`src/rtl/vram_scanout_arbiter_if.sv`:
```
// Beam, host and VRAM signals of the scanout arbiter.
// The slave modport is the arbiter's view; master is the surrounding system's view.
interface vram_scanout_arbiter_if #(
    parameter int unsigned ADDR_W = 15
);
    logic [9:0]        hpos;
    logic [9:0]        vpos;
    logic              visible;
    logic              host_valid;
    logic              host_we;
    logic [ADDR_W-1:0] host_addr;
    logic [7:0]        host_wdata;
    logic              host_ready;
    logic              host_rvalid;
    logic [7:0]        host_rdata;
    logic              ram_en;
    logic              ram_we;
    logic [ADDR_W-1:0] ram_addr;
    logic [7:0]        ram_wdata;
    logic [7:0]        ram_rdata;
    logic [7:0]        r;
    logic [7:0]        g;
    logic [7:0]        b;

    modport slave (
        input  hpos, vpos, visible, host_valid, host_we, host_addr, host_wdata, ram_rdata,
        output host_ready, host_rvalid, host_rdata, ram_en, ram_we, ram_addr, ram_wdata, r, g, b
    );

    modport master (
        output hpos, vpos, visible, host_valid, host_we, host_addr, host_wdata, ram_rdata,
        input  host_ready, host_rvalid, host_rdata, ram_en, ram_we, ram_addr, ram_wdata, r, g, b
    );
endinterface

```
`src/rtl/vram_scanout_arbiter.sv`:
```
// Single-port VRAM owner: fetches one RGB332 cell per scaled pixel for the beam, expands it to
// 8-bit RGB with a fixed 2-cycle latency, and hands every non-fetch RAM cycle to the host port.
module vram_scanout_arbiter #(
    parameter int unsigned H_CELLS    = 160,
    parameter int unsigned V_CELLS    = 120,
    parameter int unsigned SCALE_LOG2 = 2,
    parameter int unsigned ADDR_W     = 15
) (
    input logic                   i_clk,
    input logic                   i_rst,
    vram_scanout_arbiter_if.slave bus
);

    localparam int unsigned CELLS    = H_CELLS * V_CELLS;
    localparam logic [9:0]  SUB_MASK = 10'((1 << SCALE_LOG2) - 1);

    logic [9:0]        col;
    logic [9:0]        row;
    logic              vf;
    logic              host_ready;
    logic              host_xfer;
    logic              host_in_range;
    logic [ADDR_W-1:0] video_addr;

    assign col = bus.hpos >> SCALE_LOG2;
    assign row = bus.vpos >> SCALE_LOG2;

    // Fetch only on the first screen pixel of each cell inside the bitmap.
    assign vf = !i_rst && bus.visible && ((bus.hpos & SUB_MASK) == '0)
                && (32'(col) < H_CELLS) && (32'(row) < V_CELLS);

    assign video_addr    = ADDR_W'(row) * ADDR_W'(H_CELLS) + ADDR_W'(col);
    assign host_ready    = !i_rst && !vf;
    assign host_xfer     = bus.host_valid && host_ready;
    assign host_in_range = 32'(bus.host_addr) < CELLS;

    always_comb begin
        bus.ram_en    = 1'b0;
        bus.ram_we    = 1'b0;
        bus.ram_addr  = '0;
        bus.ram_wdata = '0;
        if (vf) begin
            bus.ram_en   = 1'b1;
            bus.ram_addr = video_addr;
        end else if (host_xfer) begin
            // Out-of-range requests are accepted but never reach the RAM.
            bus.ram_en    = host_in_range;
            bus.ram_we    = host_in_range && bus.host_we;
            bus.ram_addr  = bus.host_addr;
            bus.ram_wdata = bus.host_wdata;
        end
    end

    logic       fetch_q;
    logic       rd_q;
    logic       rd_oor_q;
    logic       vis_q;
    logic [7:0] pix_q;
    logic [7:0] pix_d;
    logic [7:0] r_q;
    logic [7:0] g_q;
    logic [7:0] b_q;
    logic       rvalid_q;
    logic [7:0] rdata_q;

    assign pix_d = fetch_q ? bus.ram_rdata : pix_q;

    // vis_q is the first visible delay stage; the gated RGB register is the second.
    always_ff @(posedge i_clk or posedge i_rst) begin
        if (i_rst) begin
            fetch_q  <= 1'b0;
            rd_q     <= 1'b0;
            rd_oor_q <= 1'b0;
            vis_q    <= 1'b0;
            pix_q    <= '0;
            r_q      <= '0;
            g_q      <= '0;
            b_q      <= '0;
            rvalid_q <= 1'b0;
            rdata_q  <= '0;
        end else begin
            fetch_q  <= vf;
            rd_q     <= host_xfer && !bus.host_we;
            rd_oor_q <= !host_in_range;
            vis_q    <= bus.visible;
            pix_q    <= pix_d;
            if (vis_q) begin
                r_q <= {pix_d[7:5], pix_d[7:5], pix_d[7:6]};
                g_q <= {pix_d[4:2], pix_d[4:2], pix_d[4:3]};
                b_q <= {pix_d[1:0], pix_d[1:0], pix_d[1:0], pix_d[1:0]};
            end else begin
                r_q <= '0;
                g_q <= '0;
                b_q <= '0;
            end
            rvalid_q <= rd_q;
            if (rd_q) begin
                rdata_q <= rd_oor_q ? 8'h00 : bus.ram_rdata;
            end
        end
    end

    assign bus.host_ready  = host_ready;
    assign bus.host_rvalid = rvalid_q;
    assign bus.host_rdata  = rdata_q;
    assign bus.r           = r_q;
    assign bus.g           = g_q;
    assign bus.b           = b_q;

endmodule

```
`src/flat_wrapper.sv`:
```
// flat-port wrapper written by rule: the top's interface ports become plain ports
module vram_scanout_arbiter_flat 
#(
    parameter int unsigned H_CELLS    = 160,
    parameter int unsigned V_CELLS    = 120,
    parameter int unsigned SCALE_LOG2 = 2,
    parameter int unsigned ADDR_W     = 15
)
  (i_clk, i_rst, bus_hpos, bus_vpos, bus_visible, bus_host_valid, bus_host_we, bus_host_addr, bus_host_wdata, bus_ram_rdata, bus_host_ready, bus_host_rvalid, bus_host_rdata, bus_ram_en, bus_ram_we, bus_ram_addr, bus_ram_wdata, bus_r, bus_g, bus_b);
  vram_scanout_arbiter_if #(.ADDR_W(ADDR_W)) bus_i ();
  input logic i_clk;
  input logic i_rst;
  input wire logic [$bits(bus_i.hpos)-1:0] bus_hpos;
  input wire logic [$bits(bus_i.vpos)-1:0] bus_vpos;
  input wire logic [$bits(bus_i.visible)-1:0] bus_visible;
  input wire logic [$bits(bus_i.host_valid)-1:0] bus_host_valid;
  input wire logic [$bits(bus_i.host_we)-1:0] bus_host_we;
  input wire logic [$bits(bus_i.host_addr)-1:0] bus_host_addr;
  input wire logic [$bits(bus_i.host_wdata)-1:0] bus_host_wdata;
  input wire logic [$bits(bus_i.ram_rdata)-1:0] bus_ram_rdata;
  output wire logic [$bits(bus_i.host_ready)-1:0] bus_host_ready;
  output wire logic [$bits(bus_i.host_rvalid)-1:0] bus_host_rvalid;
  output wire logic [$bits(bus_i.host_rdata)-1:0] bus_host_rdata;
  output wire logic [$bits(bus_i.ram_en)-1:0] bus_ram_en;
  output wire logic [$bits(bus_i.ram_we)-1:0] bus_ram_we;
  output wire logic [$bits(bus_i.ram_addr)-1:0] bus_ram_addr;
  output wire logic [$bits(bus_i.ram_wdata)-1:0] bus_ram_wdata;
  output wire logic [$bits(bus_i.r)-1:0] bus_r;
  output wire logic [$bits(bus_i.g)-1:0] bus_g;
  output wire logic [$bits(bus_i.b)-1:0] bus_b;
  assign bus_i.hpos = bus_hpos;
  assign bus_i.vpos = bus_vpos;
  assign bus_i.visible = bus_visible;
  assign bus_i.host_valid = bus_host_valid;
  assign bus_i.host_we = bus_host_we;
  assign bus_i.host_addr = bus_host_addr;
  assign bus_i.host_wdata = bus_host_wdata;
  assign bus_i.ram_rdata = bus_ram_rdata;
  assign bus_host_ready = bus_i.host_ready;
  assign bus_host_rvalid = bus_i.host_rvalid;
  assign bus_host_rdata = bus_i.host_rdata;
  assign bus_ram_en = bus_i.ram_en;
  assign bus_ram_we = bus_i.ram_we;
  assign bus_ram_addr = bus_i.ram_addr;
  assign bus_ram_wdata = bus_i.ram_wdata;
  assign bus_r = bus_i.r;
  assign bus_g = bus_i.g;
  assign bus_b = bus_i.b;
  vram_scanout_arbiter #(.H_CELLS(H_CELLS), .V_CELLS(V_CELLS), .SCALE_LOG2(SCALE_LOG2), .ADDR_W(ADDR_W)) u_core (.i_clk(i_clk), .i_rst(i_rst), .bus(bus_i));
endmodule
```
`config.mk`:
```
export PLATFORM = asap7
export DESIGN_NAME = vram_scanout_arbiter_flat
export DESIGN_NICKNAME = d
export VERILOG_FILES = /design/src/rtl/vram_scanout_arbiter_if.sv /design/src/rtl/vram_scanout_arbiter.sv /design/src/flat_wrapper.sv
export SDC_FILE = /design/constraint.sdc
export NUM_CORES = 1
export LEC_CHECK = 0
export ABC_AREA = 1
export BUFFER_PORTS_ARGS = -buffer_cell BUFx2_ASAP7_75t_R
export CORE_ASPECT_RATIO = 0.6
export CORE_UTILIZATION = 40
export CORNER = TC
export CTS_BUF_LIST = BUFx16f_ASAP7_75t_R
export DETAILED_ROUTE_END_ITERATION = 16
export PLACE_DENSITY = 0.73
export RECOVER_POWER = 100
export SLEW_MARGIN = 5
export SYNTH_ARGS = -nofsm -noshare
export SYNTH_HDL_FRONTEND = slang
export SYNTH_SLANG_ARGS = --single-unit
```
`constraint.sdc`:
```
# times in ps, capacitances in fF
create_clock -name i_clk -period 260 [get_ports i_clk]
set_clock_uncertainty 5 [all_clocks]
set_input_delay 13 -clock i_clk [delete_from_list [all_inputs] [get_ports i_clk]]
set_output_delay 13 -clock i_clk [all_outputs]
set_load 10 [all_outputs]
```
==> impl_metrics.env, run 1 <==
export IMPL_outcome="complete, but fails checks"
export IMPL_violations="negative setup slack"
export IMPL_min_period_ps=308.8
export IMPL_gp_congestion=0.5560
export IMPL_ys_warn_count=1
export IMPL_vias=2734
export IMPL_cts_sinks=29
export IMPL_final_setup_viol_count=18
export IMPL_dp_cells=436
export IMPL_hold_viol_final=0
export IMPL_die_h_um=8.762
export IMPL_seqPwrFrac_pct=22.0
export IMPL_cts_buffers=5
export IMPL_cts_root_buffer="BUFx16f"
export IMPL_vias_per_cell=5.880
export IMPL_final_nets=476
export IMPL_drc=0
export IMPL_drive_gt1_share_pct=58.75
export IMPL_grt_ovfl_total=0
export IMPL_swShare_pct=39.73
export IMPL_cts_buffer_depth=2
export IMPL_io_buffers=112
export IMPL_arrival_ps=291
export IMPL_comb_power_share_pct=48.6
export IMPL_maxSlewHeadroom_pct=58.47
export IMPL_setup_ws_ps=-48.80
export IMPL_synth_cells=236
export IMPL_io_pins=115
export IMPL_power_density_nw_per_um2=13130
export IMPL_instances_no_fill=465
export IMPL_period_share_pct=118.8
export IMPL_grt_util_all_layers_pct=8.312
export IMPL_worstSetupPathType="input port to output port"
export IMPL_start_util_pct=41.89
export IMPL_rsz0062_at_grt="yes"
export IMPL_cp_num_buf_inv=4
export IMPL_drv_cap=0
export IMPL_clkLatencyLatePin_ps=38
export IMPL_fmax_ghz=3.238
export IMPL_grt_max_degree=32
export IMPL_grt_pass1_wl_um=1240
export IMPL_tns_ps=-589.5
export IMPL_path_delay_family="compound AO/OA/AOI/OAI gates"
export IMPL_regArea_sq_um=10.99
export IMPL_slowest_stage="FAx1"
export IMPL_core_area_sq_um=72.78
export IMPL_area_growth_synth_to_final_pct=60.21
export IMPL_ys_types=28
export IMPL_power_internal_mw=0.3865
export IMPL_post_place_ws_ps=-61.45
export IMPL_slew_viol_final=0
export IMPL_cts_tree="done"
export IMPL_die_width_um=13.27
export IMPL_cp_data_required_time_ps=242
export IMPL_synth_area_sq_um=30.49
export IMPL_path_max_fanout=2
export IMPL_n_fill_cell=360
export IMPL_ir_drop_mv=7.760
export IMPL_hp_class="input port to flop"
export IMPL_tightest_slew_ps=132.9
export IMPL_wirelength_um=802
export IMPL_path_clk_slew_ps=9
export IMPL_rows=24
export IMPL_final_area_sq_um=48.84
export IMPL_p_clk_share_pct=29.4
export IMPL_ant_nets=0
export IMPL_rrSetupSlack_ps=72
export IMPL_dp_hpwl_um=628.7
export IMPL_grt_pass1_vias=2622
export IMPL_worstPathCellList="BUFx12f -> NAND2x2 -> FAx1 -> INVx1 -> AO21x1 -> AOI21x1 -> BUFx3 -> AND2x4 -> XOR2x2 -> AO32x2 -> BUFx6f"
export IMPL_dr_first_iter_drc_count=25
export IMPL_power_switching_mw=0.2548
export IMPL_antenna_cells=0
export IMPL_ys_ff_latch=29
export IMPL_leakagePower_nw=43.49
export IMPL_placed_area_sq_um=42.89
export IMPL_dieArea_sq_um=116.3
export IMPL_synth_seq_area_share_pct=36.06
export IMPL_dr_pass1_iters=3
export IMPL_max_stage_delay_ps=56
export IMPL_avgRoutedWirePerCell_um=1.725
export IMPL_multi_input_area_sq_um=16.24
export IMPL_critPathCaptureType="output port"
export IMPL_startpoint_type="input port"
export IMPL_cts_max_level=2
export IMPL_avgSynthCellArea_sq_um=0.1292
==> placed cells by master, fill, tap and decap left out, types with 2 or more instances in the layout <==
cell type and instances:
AND2x2 23, BUFx12f 2, AO32x2 2, TIEHIx1 29, BUFx2 99, AO22x1 8, BUFx3 36, NAND2x1 22
XOR2x2 11, FAx1 3, AOI21x1 7, NOR2x1 10, NAND2x2 6, OA21x2 12, BUFx4f 2, XOR2x1 2
INVx2 7, BUFx16f 5, AO32x1 9, AND2x4 4, INVx1 36, OAI21x1 8, OR2x2 3, BUFx6f 28
XNOR2x1 3, DFFASRHQNx1 29, AND3x1 2, INVx3 2
==> through the flow <==
step / hold slack [ps] / power (mW) / util (%)
2_1_floorplan: -2.376 / 0.3699 / -
3_3_place_gp: 15.31 / 0.4314 / 58.93
3_5_place_dp: 15.36 / 0.4335 / 58.93
4_1_cts: 7.642 / 0.6398 / 65.73
5_1_grt: 8.034 / 0.6584 / 67.11
6_report: 8.533 / 0.6413 / 67.11
==> metal layers <==
metal  vias to the layer above  wire length (um)  GRT usage, %
M4                          70               104         3.912
M3                         195               352         15.07
M5                           0                59         3.472
M1                        1047                 -             -
M6                           0                 0             0
M2                        1422               285         18.44
M7                           -                 0             0
==> synthesized netlist by cell type (all sizes together) <==
| cell type | instances | area share [%] |
|---|---|---|
| TIEHI | 1 | 0.14 |
| NOR2 | 10 | 2.9 |
| OA21 | 12 | 4.0 |
| AND5 | 1 | 0.38 |
| NAND2 | 28 | 9.0 |
| FA | 3 | 2.0 |
| AOI21 | 7 | 2.7 |
| XOR2 | 13 | 6.9 |
| AOI211 | 1 | 0.57 |
| DFFASRHQN | 29 | 36 |
| AO21 | 2 | 0.62 |
| AO22 | 9 | 3.9 |
| NAND3 | 1 | 0.53 |
| XNOR2 | 4 | 2.2 |
| BUF | 21 | 5.0 |
| AO32 | 11 | 4.2 |
| OAI21 | 8 | 3.1 |
| INV | 43 | 6.4 |
| AND2 | 27 | 7.9 |
| OR2 | 3 | 0.86 |
| AND3 | 2 | 0.57 |
==> cells by family after synthesis <==
| group | share of synthesized area [%] |
|---|---|
| adder cells (fa/ha/maj) | 2.009 |
| buffers and inverters | 11.43 |
| XOR/XNOR | 9.182 |
| AO/OA/AOI/OAI | 19.03 |
| other | 0.1435 |
| flip-flops | 36.06 |
| AND/OR/NAND/NOR | 22.14 |
==> area by class of cell <==
class,count,share of cell area [%]
clock inverter,2,0.2090
inverter,43,4.149
timing repair buffer,167,31.13
tap,48,2.866
sequential,29,22.51
clock buffer,5,3.284
tie,29,2.597
multi-input combinational,142,33.25
==> worst reg2reg max path, stage by stage, from the launching register on <==
cell and delay, ps:
DFFASRHQNx1 53, BUFx2 45, NAND2x1 22, OA21x2 25, AND2x2 20
==> final timing paths <==
path,startpoint,endpoint,cells past startpoint
worst max-delay path,bus_vpos[4],bus_ram_addr[10],11
max in group asynchronous,i_rst,u_core.bus.b[6]$_DFF_PP0_,4
worst min-delay path,bus_visible,u_core.vis_q$_DFF_PP0_,3
worst min register to register,u_core.pix_q[6]$_DFF_PP0_,u_core.pix_q[6]$_DFF_PP0_,2
min in group asynchronous,i_rst,u_core.bus.g[5]$_DFF_PP0_,4
worst max register to register,u_core.fetch_q$_DFF_PP0_,u_core.bus.r[6]$_DFF_PP0_,4
==> power by group through the flow <==
| stage | combinational [mW] | clock [mW] | sequential, mW |
|---|---|---|---|
| floorplan | 0.228 | 0 | 0.142 |
| global placement | 0.289 | 0 | 0.142 |
| CTS | 0.309 | 0.190 | 0.141 |
| finish | 0.312 | 0.188 | 0.141 |
| detailed placement | 0.291 | 0 | 0.143 |
| global route | 0.321 | 0.195 | 0.142 |
==> registers in the layout (all words and copies together) (netlist names) <==
register and flops:
u_core.bus.host_rdata 8, u_core.bus.b 2, u_core.pix_q 8, u_core.bus.host_rvalid 1, u_core.bus.g 3, u_core.rd_q 1
u_core.rd_oor_q 1, u_core.vis_q 1, u_core.bus.r 3, u_core.fetch_q 1
==> what timing repair did <==
| item | in CTS | in global routing |
|---|---|---|
| cloned | 0 | 1 |
| resized for setup | 75 | 19 |
| hold buffers | 13 | 0 |
| setup buffers | 5 | 6 |
| endpoints found under the hold margin | 23 | 0 |
| pin swaps | 11 | 12 |
| setup endpoints to repair | 25 | 25 |
(Power assumes the default switching activity.)
==> run 2, diff against run 1 <==
--- a/config.mk
+++ b/config.mk
@@ -7,7 +7,7 @@
 export LEC_CHECK = 0
 export ABC_AREA = 1
 export BUFFER_PORTS_ARGS = -buffer_cell BUFx2_ASAP7_75t_R
-export CORE_ASPECT_RATIO = 0.6
+export CORE_ASPECT_RATIO = 0.8
 export CORE_UTILIZATION = 40
 export CORNER = TC
 export CTS_BUF_LIST = BUFx16f_ASAP7_75t_R
==> impl_metrics.env, run 2 (same netlist as run 1, synthesis figures left out) <==
export IMPL_outcome="complete, but fails checks"
export IMPL_violations="negative setup slack"
export IMPL_wirelength_um=714
export IMPL_cts_sinks=29
export IMPL_gp_congestion=0.5544
export IMPL_avgRoutedWirePerCell_um=1.542
export IMPL_start_util_pct=41.49
export IMPL_path_clk_slew_ps=9
export IMPL_n_fill_cell=382
export IMPL_drc=0
export IMPL_dr_first_iter_drc_count=48
export IMPL_maxSlewHeadroom_pct=60.86
export IMPL_antenna_cells=0
export IMPL_arrival_ps=279
export IMPL_power_internal_mw=0.3796
export IMPL_p_clk_share_pct=30.8
export IMPL_period_share_pct=114.1
export IMPL_io_pins=115
export IMPL_startpoint_type="input port"
export IMPL_drive_gt1_share_pct=57.00
export IMPL_dieArea_sq_um=115.3
export IMPL_slew_viol_final=0
export IMPL_cp_startpoint="bus_vpos[2]"
export IMPL_power_switching_mw=0.2566
export IMPL_cts_tree="done"
export IMPL_die_width_um=11.76
export IMPL_dp_hpwl_um=580.2
export IMPL_fmax_ghz=3.371
export IMPL_worstSetupPathType="input port to output port"
export IMPL_power_density_nw_per_um2=13540
export IMPL_r2r_start="u_core.rd_q$_DFF_PP0_"
export IMPL_final_nets=465
export IMPL_tns_ps=-200.1
export IMPL_setup_ws_ps=-36.67
export IMPL_critPathCaptureType="output port"
export IMPL_timing_hold_ws_ps=7.141
export IMPL_clkLatencyLatePin_ps=40
export IMPL_dp_cells=435
export IMPL_cp_data_required_time_ps=242
export IMPL_grt_pass1_wl_um=1163
export IMPL_seqPwrFrac_pct=22.2
export IMPL_hp_start="bus_visible"
export IMPL_core_area_sq_um=73.48
export IMPL_hold_viol_final=0
export IMPL_die_h_um=9.808
export IMPL_area_growth_synth_to_final_pct=54.09
export IMPL_tightest_slew_ps=125.3
export IMPL_final_setup_viol_count=7
export IMPL_utilization_pct=63.93
export IMPL_multi_input_area_sq_um=16.30
export IMPL_grt_max_degree=31
export IMPL_ir_drop_mv=8.346
export IMPL_cts_max_level=2
export IMPL_io_buffers=112
export IMPL_rsz0062_at_grt="yes"
export IMPL_comb_power_share_pct=47.1
export IMPL_mostFrequentLayoutCells="BUFx2, INVx1, BUFx3"
export IMPL_cts_buffers=5
export IMPL_rows=28
export IMPL_dr_pass1_iters=2
export IMPL_final_common_cell="BUFx2"
export IMPL_path_max_fanout=2
export IMPL_swShare_pct=40.34
export IMPL_leakagePower_nw=39.07
export IMPL_vias=2660
export IMPL_drv_cap=0
export IMPL_grt_pass1_vias=2704
export IMPL_min_period_ps=296.7
export IMPL_regArea_sq_um=10.99
export IMPL_cts_buffer_depth=2
export IMPL_grt_ovfl_total=0
export IMPL_instances_no_fill=463
export IMPL_vias_per_cell=5.745
export IMPL_hp_class="input port to flop"
export IMPL_ant_nets=0
export IMPL_cts_root_buffer="BUFx16f"
export IMPL_grt_util_all_layers_pct=7.833
## run 2: cell types whose count changed in the layout (fill, tap and decap cells not counted), sizes merged
cell  change
BUF      -11
INV       +1
## run 2: power by group through the flow
stage / registers, mW / logic (mW) / clock network [mW]
floorplan: 0.142 / 0.228 / 0
global placement: 0.142 / 0.284 / 0
detailed placement: 0.143 / 0.286 / 0
CTS: 0.141 / 0.299 / 0.197
global route: 0.142 / 0.309 / 0.202
finish: 0.141 / 0.300 / 0.196
## run 2: worst max-delay path, stage by stage
cell,delay [ps]
BUFx12f,13
NAND2x2,13
FAx1,50
INVx1,14
AO21x1,26
AOI21x1,19
NAND3x1,16
AOI21x1,20
BUFx3,24
XNOR2x1,22
AO21x2,24
BUFx6f,23
## run 2: cell type report
class / instances / area share, %
Tie cell: 29 / 2.700
Clock buffer: 5 / 3.414
Inverter: 43 / 4.190
Multi-Input combinational cell: 142 / 34.70
Sequential cell: 29 / 23.40
Clock inverter: 3 / 0.3724
Timing Repair Buffer: 156 / 27.75
Tap cell: 56 / 3.476
## run 2: repair_timing
action	CTS	global route
resized for setup	48	2
endpoints found under the hold margin	19	0
pin swaps	19	9
endpoints found under the setup margin	25	22
setup buffers	6	2
hold buffers	12	0
## run 2: worst paths after layout
path / to / cells after the start / slack [ps]
worst min register to register: u_core.pix_q[2]$_DFF_PP0_ / 2 / 62
min in group asynchronous: u_core.pix_q[6]$_DFF_PP0_ / 3 / 23
worst max-delay path: bus_ram_addr[12] / 12 / -37
worst min-delay path: u_core.vis_q$_DFF_PP0_ / 3 / 7
worst max register to register: u_core.bus.host_rdata[3]$_DFFE_PP0P_ / 3 / 71
max in group asynchronous: u_core.bus.host_rvalid$_DFF_PP0_ / 3 / 194
## run 2: routing by layer
layer	wire, um	GRT usage, %	vias to the layer above
M7	0	0	-
M6	0	0	0
M5	68	5.276	0
M4	81	3.658	84
M3	332	15.26	197
M2	232	14.44	1353
M1	-	-	1026
## run 2: through the flow
step / power, mW / area, sq um / setup WS, ps
6_report: 0.6363 / 46.98 / -36.67
5_1_grt: 0.6533 / 46.98 / -49.18
4_1_cts: 0.6372 / 46.77 / -33.79
3_5_place_dp: 0.4285 / 42.22 / -56.08
3_3_place_gp: 0.4267 / 42.22 / -53.24
2_1_floorplan: 0.3699 / 31.80 / -47.97
==> run 3, diff against run 2 <==
--- a/config.mk
+++ b/config.mk
@@ -7,12 +7,14 @@
 export LEC_CHECK = 0
 export ABC_AREA = 1
 export BUFFER_PORTS_ARGS = -buffer_cell BUFx2_ASAP7_75t_R
+export CELL_PAD_IN_SITES_DETAIL_PLACEMENT = 1
+export CELL_PAD_IN_SITES_GLOBAL_PLACEMENT = 1
 export CORE_ASPECT_RATIO = 0.8
-export CORE_UTILIZATION = 40
+export CORE_UTILIZATION = 32
 export CORNER = TC
 export CTS_BUF_LIST = BUFx16f_ASAP7_75t_R
 export DETAILED_ROUTE_END_ITERATION = 16
-export PLACE_DENSITY = 0.73
+export PLACE_DENSITY_LB_ADDON = 0.1
 export RECOVER_POWER = 100
 export SLEW_MARGIN = 5
 export SYNTH_ARGS = -nofsm -noshare
==> impl_metrics.env, run 3 (same netlist as run 1, synthesis figures left out) <==
export IMPL_outcome="complete, but fails checks"
export IMPL_violations="negative setup slack"
export IMPL_fmax_ghz=3.301
export IMPL_rr_endpoint="u_core.bus.g[5]$_DFF_PP0_"
export IMPL_vias=2633
export IMPL_ir_drop_mv=7.439
export IMPL_grt_util_all_layers_pct=7.425
export IMPL_vias_per_cell=5.532
export IMPL_avgRoutedWirePerCell_um=1.716
export IMPL_die_h_um=10.73
export IMPL_io_pins=115
export IMPL_hold_viol_final=0
export IMPL_cts_sinks=29
export IMPL_cts_tree="done"
export IMPL_grt_ovfl_total=0
export IMPL_cts_buffers=5
export IMPL_hold_end="u_core.rd_q$_DFF_PP0_"
export IMPL_utilization_pct=50.79
export IMPL_hp_class="input port to flop"
export IMPL_finalPower_mw=0.6353
export IMPL_ff2ff_path_depth=4
export IMPL_gp_congestion=0.5534
export IMPL_dr_pass1_iters=2
export IMPL_hold_depth=3
export IMPL_ant_nets=0
export IMPL_grt_pass1_vias=2703
export IMPL_cts_root_buffer="BUFx16f"
export IMPL_grt_pass1_wl_um=1308
export IMPL_slowest_stage="FAx1"
export IMPL_comb_power_share_pct=47.7
export IMPL_rows=32
export IMPL_hp_start="bus_host_we"
export IMPL_wirelength_um=817
export IMPL_start_util_pct=32.51
export IMPL_startpoint_type="input port"
export IMPL_maxSlewHeadroom_pct=77.63
export IMPL_max_stage_delay_ps=58
export IMPL_tightest_slew_ps=71.60
export IMPL_leakagePower_nw=39.88
export IMPL_io_buffers=112
export IMPL_min_period_ps=302.9
export IMPL_cts_max_level=2
export IMPL_p_clk_share_pct=30.1
export IMPL_post_place_ws_ps=-60.65
export IMPL_n_fill_cell=703
export IMPL_mostFrequentLayoutCells="BUFx2, BUFx3, INVx1"
export IMPL_cts_buffer_depth=2
export IMPL_swShare_pct=40.19
export IMPL_rsz0062_at_grt="yes"
export IMPL_power_switching_mw=0.2553
export IMPL_worstSetupPathType="input port to output port"
export IMPL_dp_hpwl_um=676.9
export IMPL_drv_cap=0
export IMPL_wl_m3_um=334
export IMPL_power_density_nw_per_um2=13340
export IMPL_seqPwrFrac_pct=22.2
export IMPL_final_setup_viol_count=6
export IMPL_grt_max_degree=17
export IMPL_power_internal_mw=0.3800
export IMPL_dr_first_iter_drc_count=19
export IMPL_core_area_sq_um=93.78
export IMPL_dieArea_sq_um=138.5
export IMPL_slew_viol_final=0
export IMPL_arrival_ps=285
export IMPL_path_clk_slew_ps=9
export IMPL_final_nets=471
export IMPL_cp_startpoint="bus_vpos[2]"
export IMPL_final_common_cell="BUFx2"
export IMPL_r2r_start="u_core.fetch_q$_DFF_PP0_"
export IMPL_setup_ws_ps=-42.91
export IMPL_wl_m4_um=112
export IMPL_clkLatencyLatePin_ps=39
export IMPL_antenna_cells=0
export IMPL_critPathCaptureType="output port"
export IMPL_path_max_fanout=3
export IMPL_die_width_um=12.91
export IMPL_drc=0
export IMPL_wl_m2_um=332
export IMPL_rrSetupSlack_ps=70
export IMPL_worstPathCellList="BUFx12f -> NAND2x2 -> FAx1 -> INVx1 -> AO21x1 -> AOI21x1 -> NAND3x1 -> BUFx3 -> AND3x1 -> NOR2x1 -> AO22x2 -> BUFx6f"
export IMPL_cp_data_required_time_ps=242
export IMPL_drive_gt1_share_pct=57.52
export IMPL_period_share_pct=116.5
export IMPL_area_growth_synth_to_final_pct=56.24
run 3: area by class of cell:
type	instances	area (sq um)	share of cell area (%)
Tap cell	64	1.866	3.918
Sequential cell	29	10.99	23.08
Multi-Input combinational cell	142	16.30	34.22
Clock inverter	2	0.1021	0.2143
Tie cell	29	1.268	2.663
Clock buffer	5	1.604	3.367
Inverter	43	1.968	4.132
Timing Repair Buffer	162	13.53	28.41
run 3: how the worst max path moves through the flow:
stage                                   to  slack, ps  cells after the start
final                     bus_ram_addr[11]        -43                     12
after detailed placement  bus_ram_addr[14]        -61                     13
after CTS                 bus_ram_addr[14]        -36                     13
after floorplan           bus_ram_addr[13]        -48                     10
after global routing      bus_ram_addr[14]        -56                     13
after global placement    bus_ram_addr[14]        -58                     13
run 3: timing repair:
action / CTS / global route
pin swaps: 12 / 7
endpoints found under the hold margin: 21 / 0
resized for setup: 39 / 13
cloned: 0 / 0
setup buffers: 5 / 4
endpoints found under the setup margin: 25 / 23
hold buffers: 12 / 0
run 3: power by group through the flow:
stage	Combinational [mW]	Clock, mW	Sequential [mW]
after CTS	0.302	0.192	0.141
after detailed placement	0.291	0	0.142
after global routing	0.315	0.197	0.142
final	0.303	0.191	0.141
after floorplan	0.228	0	0.142
after global placement	0.289	0	0.142
run 3: critical path, delay by kind of cell:
family / cells / cell delay (ps)
buffers and inverters: 4 / 77
adder cells (fa/ha/maj): 1 / 58
AND/OR/NAND/NOR: 4 / 73
AO/OA/AOI/OAI: 3 / 61
run 3: metal layers:
metal / vias to the layer above / GRT usage (%) / part of all wire [%]
M1: 1037 / - / -
M7: - / 0 / 0
M3: 154 / 12.89 / 41
M5: 0 / 2.208 / 4.5
M2: 1395 / 16.89 / 41
M6: 0 / 0 / 0
M4: 47 / 4.803 / 14
run 3: per-stage QoR:
step                TNS (ps)  instances  hold WS [ps]  area, sq um
CTS                   -185.1        473         1.046        47.11
detailed placement    -605.7        449         15.04        43.04
finish                -242.1        476         2.106        47.63
global route          -313.7        476         2.778        47.63
floorplan             -124.7        264        -2.376        31.80
global placement      -550.5        449         14.83        43.04
